<file path="config.mk">
export PLATFORM = asap7
export DESIGN_NAME = seq_sub_32bit
export DESIGN_NICKNAME = d
export VERILOG_FILES = /design/src/rtl/seq_alu_pkg.sv /design/src/rtl/sub_slice_8bit.sv /design/src/rtl/seq_sub_32bit.sv
export SDC_FILE = /design/constraint.sdc
export NUM_CORES = 1
export LEC_CHECK = 0
export BUFFER_PORTS_ARGS = -buffer_cell BUFx2_ASAP7_75t_R
export CAP_MARGIN = 5
export CORE_ASPECT_RATIO = 1.25
export CORE_MARGIN = 2.5
export CORE_UTILIZATION = 25
export CORNER = TC
export DETAILED_ROUTE_END_ITERATION = 12
export SETUP_SLACK_MARGIN = 15.0
export SYNTH_ARGS = -nofsm -noshare
export SYNTH_HDL_FRONTEND = slang
export SYNTH_SLANG_ARGS = --single-unit
</file>
<file path="constraint.sdc">
# times in ps, capacitances in fF
create_clock -name clock -period 540 [get_ports clock]
set_input_delay 0 -clock clock [delete_from_list [all_inputs] [get_ports clock]]
set_output_delay 0 -clock clock [all_outputs]
set_load 5 [all_outputs]
</file>
<file path="src/rtl/seq_alu_pkg.sv">
// Shared types and sizing helpers for the sequential slice-based ALU paths.
package seq_alu_pkg;

  typedef enum logic {
    IDLE = 1'b0,
    RUN  = 1'b1
  } state_e;

  localparam int SLICE_W   = 8;
  localparam int DEF_WIDTH = 32;

  function automatic int num_slices(input int width);
    return width / SLICE_W;
  endfunction

  // Keep at least one index bit so a single-slice build still has a counter.
  function automatic int idx_width(input int n);
    return (n > 1) ? $clog2(n) : 1;
  endfunction

  localparam int DEF_NUM_SLICES = num_slices(DEF_WIDTH);
  localparam int DEF_IDX_W      = idx_width(DEF_NUM_SLICES);

endpackage

</file>
<file path="src/rtl/sub_slice_8bit.sv">
// Combinational SLICE_W-bit adder with carry in/out; shared by every RUN cycle.
module sub_slice_8bit
  import seq_alu_pkg::*;
(
  input  logic [SLICE_W-1:0] a,
  input  logic [SLICE_W-1:0] b,
  input  logic               cin,
  output logic [SLICE_W-1:0] sum,
  output logic               cout
);

  always_comb begin
    {cout, sum} = {1'b0, a} + {1'b0, b} + {{SLICE_W{1'b0}}, cin};
  end

endmodule

</file>
<file path="src/rtl/seq_sub_32bit.sv">
// Multi-cycle subtractor: one SLICE_W slice per clock, LSB first, registered carry.
// Optional add/subtract select on port op_sub when SEQ_SUB_ADD_MODE_EN is defined.
module seq_sub_32bit
  import seq_alu_pkg::*;
#(
  parameter int WIDTH = 32
) (
  input  logic             clock,
  input  logic             reset_n,
  input  logic             start,
  input  logic [WIDTH-1:0] in1,
  input  logic [WIDTH-1:0] in2,
`ifdef SEQ_SUB_ADD_MODE_EN
  input  logic             op_sub,
`endif
  output logic             busy,
  output logic             done,
  output logic [WIDTH-1:0] diff,
  output logic             borrow,
  output logic             overflow
);

  localparam int NUM_SLICES = num_slices(WIDTH);
  localparam int IDX_W      = idx_width(NUM_SLICES);
  localparam logic [IDX_W-1:0] LAST_IDX = IDX_W'(NUM_SLICES - 1);

  state_e           state_q, state_d;
  logic [IDX_W-1:0] idx_q, idx_d;
  logic             carry_q, carry_d;
  logic [WIDTH-1:0] a_q, a_d;
  logic [WIDTH-1:0] b_q, b_d;
  logic [WIDTH-1:0] diff_q, diff_d;
  logic             done_q, done_d;
  logic             borrow_q, borrow_d;
  logic             overflow_q, overflow_d;
`ifdef SEQ_SUB_ADD_MODE_EN
  logic             sub_q, sub_d;
`endif

  logic [SLICE_W-1:0] a_slice;
  logic [SLICE_W-1:0] b_slice;
  logic [SLICE_W-1:0] s_slice;
  logic               c_slice;

  assign a_slice = a_q[idx_q*SLICE_W +: SLICE_W];
  assign b_slice = b_q[idx_q*SLICE_W +: SLICE_W];

  sub_slice_8bit u_slice (
    .a    (a_slice),
    .b    (b_slice),
    .cin  (carry_q),
    .sum  (s_slice),
    .cout (c_slice)
  );

  always_comb begin
    state_d    = state_q;
    idx_d      = idx_q;
    carry_d    = carry_q;
    a_d        = a_q;
    b_d        = b_q;
    diff_d     = diff_q;
    done_d     = done_q;
    borrow_d   = borrow_q;
    overflow_d = overflow_q;
`ifdef SEQ_SUB_ADD_MODE_EN
    sub_d      = sub_q;
`endif

    case (state_q)
      IDLE: begin
        done_d = 1'b0;
        if (start) begin
          a_d     = in1;
`ifdef SEQ_SUB_ADD_MODE_EN
          sub_d   = op_sub;
          b_d     = op_sub ? ~in2 : in2;
          carry_d = op_sub;
`else
          b_d     = ~in2;
          carry_d = 1'b1;
`endif
          idx_d   = '0;
          state_d = RUN;
        end
      end

      RUN: begin
        diff_d[idx_q*SLICE_W +: SLICE_W] = s_slice;
        carry_d = c_slice;
        idx_d   = idx_q + 1'b1;
        if (idx_q == LAST_IDX) begin
          state_d = IDLE;
          done_d  = 1'b1;
          idx_d   = '0;
`ifdef SEQ_SUB_ADD_MODE_EN
          borrow_d = sub_q ? ~c_slice : c_slice;
`else
          borrow_d = ~c_slice;
`endif
          // b_q already holds ~in2 for subtract, so one sign rule covers both modes.
          overflow_d = (a_q[WIDTH-1] == b_q[WIDTH-1]) &&
                       (s_slice[SLICE_W-1] != a_q[WIDTH-1]);
        end
      end

      default: state_d = IDLE;
    endcase
  end

  always_ff @(posedge clock) begin
    if (!reset_n) begin
      state_q    <= IDLE;
      idx_q      <= '0;
      carry_q    <= 1'b0;
      a_q        <= '0;
      b_q        <= '0;
      diff_q     <= '0;
      done_q     <= 1'b0;
      borrow_q   <= 1'b0;
      overflow_q <= 1'b0;
`ifdef SEQ_SUB_ADD_MODE_EN
      sub_q      <= 1'b1;
`endif
    end else begin
      state_q    <= state_d;
      idx_q      <= idx_d;
      carry_q    <= carry_d;
      a_q        <= a_d;
      b_q        <= b_d;
      diff_q     <= diff_d;
      done_q     <= done_d;
      borrow_q   <= borrow_d;
      overflow_q <= overflow_d;
`ifdef SEQ_SUB_ADD_MODE_EN
      sub_q      <= sub_d;
`endif
    end
  end

  assign busy     = (state_q == RUN);
  assign done     = done_q;
  assign diff     = diff_q;
  assign borrow   = borrow_q;
  assign overflow = overflow_q;

endmodule

</file>
==> results of run 1 <==
==> worst min-delay path, delay by kind of cell <==
| family | cells | cell delay (ps) |
|---|---|---|
| AO/OA/AOI/OAI | 1 | 29 |
| buffers and inverters | 4 | 67 |
==> layer usage <==
layer  track usage  wire (microns)
M7               0               0
M6               0               0
M5          0.0204             103
M4          0.0181             129
M3          0.0865             872
M2          0.0916             730
==> registers in the layout, indices dropped and copies added, names as in the netlist <==
name      count
a_q          32
b_q          32
diff         32
idx_q         2
borrow        1
busy          1
carry_q       1
done          1
overflow      1
==> per-stage QoR <==
step / power (mW) / worst slack [ps] / hold WS [ps]
6_report: 0.549 / 87.5 / 6.58
5_1_grt: 0.566 / 70.7 / 2.70
4_1_cts: 0.547 / 85.7 / -40.1
3_5_place_dp: 0.383 / 87.6 / 36.0
3_3_place_gp: 0.383 / 91.6 / 36.0
2_1_floorplan: 0.362 / 81.8 / 16.2
==> worst paths after layout <==
check | from | to | cells after the start
setup reg to reg | idx_q[0] | diff[22] | 12
setup / recovery | idx_q[0] | diff[22] | 12
hold / removal | in1[15] | a_q[15] | 5
hold reg to reg | borrow | borrow | 1
==> cell type report <==
| cell class | count | area (sq um) |
|---|---|---|
| Clock buffer | 12 | 1.68 |
| Clock inverter | 4 | 0.700 |
| Fill cell | 1527 | 191 |
| Inverter | 90 | 3.95 |
| Multi-Input combinational cell | 341 | 36.3 |
| Sequential cell | 103 | 30.0 |
| Tap cell | 140 | 4.08 |
| Timing Repair Buffer | 304 | 22.3 |
==> cell families (layout without fill, tap and decap cells) <==
kind of cell / after synthesis / in the layout / synth area share
buf+inv: 135 / 410 / 0.103
flops: 103 / 103 / 0.406
xor+xnor: 10 / 10 / 0.0219
simple gates: 163 / 163 / 0.193
compound gates: 161 / 161 / 0.261
fa+ha+maj: 7 / 7 / 0.0144
==> cell usage in the layout, fill, tap and decap left out, types with 7 or more instances in the layout <==
cell type / n
AND2x2: 15
AND3x1: 9
AO21x1: 21
BUFx2: 297
BUFx4: 9
DFFHQNx1: 102
INVx1: 89
NAND2x1: 109
NOR2x1: 8
OA211x2: 109
OA21x2: 7
OR2x2: 13
==> power by group <==
group	total, mW	leakage [nW]	internal, mW	switching (mW)
sequential	0.255	23.2	0.242	0.0129
clock	0.150	2.87	0.0656	0.0842
combinational	0.144	59.7	0.0783	0.0656
total	0.549	85.7	0.386	0.163
==> repair_timing <==
action,in CTS,in global routing
endpoints found under the hold margin,68,14
setup buffers,0,0
hold buffers,162,33
==> flow_summary.toml, run 1 <==
[timing]
slew_violations = 40
setup_viol = 0
hold_viol = 0
slew_headroom = -0.0575
worstMarginPinSlew_ps = 338
fin_crit_sh = 0.838
finalCriticalPeriod_ps = 452
fmax_mhz = 2210
fin_tns_setup_ps = 0
rsz0062_at_grt = "false"
fin_skew_ps = 7.19

[floorplanning]
core_sq_um = 290
die_h_microns = 24.2
io_pins = 103
dieArea_sq_um = 494
start_util = 0.255
row_count = 70
fp.dieW_microns = 20.4

[layout]
drive_gt1_frac = 0.573
stdcell_area_sq_um = 99.1
post-route-util = 0.342
syn_to_final_growth_pct = 33.9
final_nets = 918
diodes = 0
finalNonFillerCells = 994

[critical_path]
crit_path_top_delay_cell = "DFFHQNx2"
path_max_fanout = 15
worstPathRequired_ps = 595
cp-start-kind = "flip-flop"
path_class = "reg2reg"
cp.buffers_inverters = 2
path_cells = "INVx2 -> AO21x1 -> OR2x2 -> OA21x2 -> FAx1 -> FAx1 -> INVx1 -> MAJx2 -> OA211x2 -> OA21x2 -> XOR2x2 -> OA211x2"
cpPeakStageDelay_ps = 94
critPathArrivalTime_ps = 508
worst_setup_path_end_kind = "flip-flop"
r2r_slack_ps = 88
worst_path_dominant_cell_family = "compound AO/OA/AOI/OAI gates"

[synth]
async_reset_ff_frac = 0
synth_commonest_cells = "109 x NAND2x1, 109 x OA211x2, 103 x DFFHQNx1"
ys_seq_area_frac = 0.406
synthCells = 579
syn_nets = 648
synth_area_sq_um = 74.0
synth-seq-cells = 103
synthDistinctLibCells = 33
synthTopCellsByArea = "DFFHQNx1 41%, OA211x2 17%, NAND2x1 13%"
synth_area_leader_cell = "DFFHQNx1"
ys_warn_count = 1
syn_area_per_cell_sq_um = 0.128
synth_ff_type = "DFFHQNx1"
synthDominantCellAreaShare = 0.406

[flow_run]
drv_cap = 0

[clock_network]
clk_pin_slew_ps = 35
cts_buffers = 9
htreeDepth = 3
clock_latency_ps = 70
cts-root-buf = "BUFx4"
ctsResizeCount = 0
clock-sinks = 103
cts_tree = "done"
clk_path_buf_depth = 2

[min_path]
hp-class = "in2reg"

[detailed_routing]
wl_per_cell_microns = 1.85
drtAntennaViolNets = 0
firstDrtPassIters = 4
num_vias = 5693
drt-total-wl_microns = 1840
drc = 0
viasPerCell = 5.73
first_iter_violations = 115

[run_status]
status = "complete, but fails checks"
violations = "max-slew violations"

[grt]
grt_max_degree = 129
gr-total-overflow = 0
grt_pass1_wl_microns = 2790
grt_util_all_layers = 0.0443
grt_pass1_vias = 5389

[placed_design]
port_buffers = 102
dpl_cell_area_sq_um = 82.5
dp.cells = 783
dp_hpwl_microns = 1390
gp_congestion = 0.531

[power_and_ir_drop]
p_leak_nw = 85.7
vdd_ir_drop_max_v = 0.00178
p_per_area_nw_per_um2 = 5540
No activity file was read; power rests on OpenSTA's default activity.
==> inputs of run 2 (changes only) <==
Clock period 540 ps to 403 ps, I/O delays scaled along.
==> run 2 against run 1 <==
The run ends with negative setup slack unresolved. Register-to-register slack worse by 97 ps. Final area is 1.5% higher. Clock skew is 1.0 ps lower. Sequential share of layout area is 0.44 points lower. Sequential power is 35% higher. Largest power group unchanged. Highest routed layer unchanged. Clock-buffer cell count is 1 lower. Largest cell class unchanged. Routed wire length is 3.3% higher. Combinational power is 38% higher. Die area stayed put. Non-clock buffer count is 14 higher. First-iteration DRC count is 38% higher. Core utilization is 0.50 points higher.
==> flow_summary.toml, run 2 (synthesis results as in run 1) <==
[grt]
grt_pass1_wl_microns = 2860
grt_pass1_vias = 5450
grt_util_all_layers = 0.0460
grt_max_degree = 79
gr-total-overflow = 0

[critical_path]
crit_start = "idx_q[0]"
worst_setup_path_endpoint = "diff[6]"
r2r-end = "diff[6]"
ff2ff_path_depth = 12
path_max_fanout = 8
critPathArrivalTime_ps = 469
worst_setup_path_end_kind = "flip-flop"
worstPathRequired_ps = 460
cp-start-kind = "flip-flop"
path_class = "reg2reg"
r2r-start = "idx_q[0]"
r2r_slack_ps = -9

[floorplanning]
core_sq_um = 290
io_pins = 103
start_util = 0.255
row_count = 70
dieArea_sq_um = 494
fp.dieW_microns = 20.4
die_h_microns = 24.2

[layout]
finalNonFillerCells = 1008
final_common_cell = "BUFx2"
syn_to_final_growth_pct = 35.9
diodes = 0
drive_gt1_frac = 0.579
final_nets = 932
multi_input_area_sq_um = 36.4
regArea_sq_um = 30.0
final_cell_mix = "297 x BUFx2, 109 x NAND2x1, 109 x OA211x2"
stdcell_area_sq_um = 101
fillers = 1489

[clock_network]
clock-sinks = 103
cts-root-buf = "BUFx4"
htreeDepth = 3
clock_latency_ps = 70
clk_path_buf_depth = 2
cts_buffers = 9
cts_tree = "done"
clk_pin_slew_ps = 33

[flow_run]
drv_cap = 0

[detailed_routing]
wl_per_cell_microns = 1.88
top_layer_used = "M5"
dr_wl_m4_microns = 143
num_vias = 5835
routed-wl-m3_microns = 913
drt-total-wl_microns = 1900
wl_m2_microns = 734
first_iter_violations = 159
drc = 0
drtAntennaViolNets = 0
firstDrtPassIters = 3
viasPerCell = 5.79

[placed_design]
dpl_cell_area_sq_um = 83.9
dp.cells = 796
port_buffers = 102
dp_hpwl_microns = 1440
place_ws_ps = -7.86
gp_congestion = 0.530

[timing]
fmax_mhz = 2430
setup_viol = 5
hold_viol = 0
setup_ws_ps = -9.09
slew_violations = 0
worstMarginPinSlew_ps = 175
fin_crit_sh = 1.02
slew_headroom = 0.454
rsz0062_at_grt = "true"
hold_slack_ps = 7.25
fin_skew_ps = 6.18
finalCriticalPeriod_ps = 412

[power_and_ir_drop]
vdd_ir_drop_max_v = 0.00249
fin_total_pwr_uw = 733
p_leak_nw = 88.4
p_per_area_nw_per_um2 = 7300

[min_path]
hold_path_depth = 5
hp-class = "in2reg"

[run_status]
violations = "negative setup slack"
status = "complete, but fails checks"
[run 2: what timing repair did]
action | 4_1_cts | 5_1_grt
pin swaps | 0 | 2
setup endpoints to repair | 13 | 18
resized for setup | 1 | 1
setup buffers | 1 | 0
hold buffers | 165 | 30
endpoints found under the hold margin | 68 | 10
[run 2: layout make-up]
| cell class | count | area share |
|---|---|---|
| multi-input cells | 341 | 0.362 |
| flip-flops and latches | 103 | 0.299 |
| repair buffers | 318 | 0.236 |
| well taps | 140 | 0.0406 |
| inverters | 90 | 0.0399 |
| clock buffers | 11 | 0.0147 |
| clock inverters | 5 | 0.00740 |
[run 2: how the worst min path moves through the flow]
stage             from       to  slack, ps
3_5_place_dp    in1[1]   a_q[1]         36
4_1_cts        in2[30]  b_q[30]        -40
3_3_place_gp   in1[10]  a_q[10]         36
2_1_floorplan    start     busy         16
6_report       in1[15]  a_q[15]          7
5_1_grt        in1[17]  a_q[17]          1
[run 2: layer usage]
layer / vias up / GRT usage
M3: 237 / 0.0919
M2: 3049 / 0.0931
M5: 0 / 0.0198
M7: - / 0
M1: 2482 / -
M4: 67 / 0.0196
M6: 0 / 0
[run 2: where the power goes]
part / leakage (nW) / total (mW) / internal (mW) / switching [mW]
sequential: 23.2 / 0.343 / 0.325 / 0.0176
combinational: 62.7 / 0.199 / 0.109 / 0.0905
clock: 2.61 / 0.191 / 0.0781 / 0.113
total: 88.4 / 0.733 / 0.512 / 0.221
[run 2: metrics by stage]
stage | util | TNS [ps]
floorplan | - | -114
global placement | 0.289 | -14.5
detailed placement | 0.289 | -23.5
CTS | 0.339 | -23.0
global route | 0.347 | -89.7
finish | 0.347 | -26.4
[run 2: worst max-delay path, cell delays in order, from the launching register on]
cell and delay (ps):
DFFHQNx2 86, BUFx3 30, AND2x4 18, AO21x1 15, OA21x2 23, FAx1 28, FAx1 30, INVx1 17
MAJx2 30, OA211x2 31, OA21x2 26, XOR2x2 37, OA211x2 28
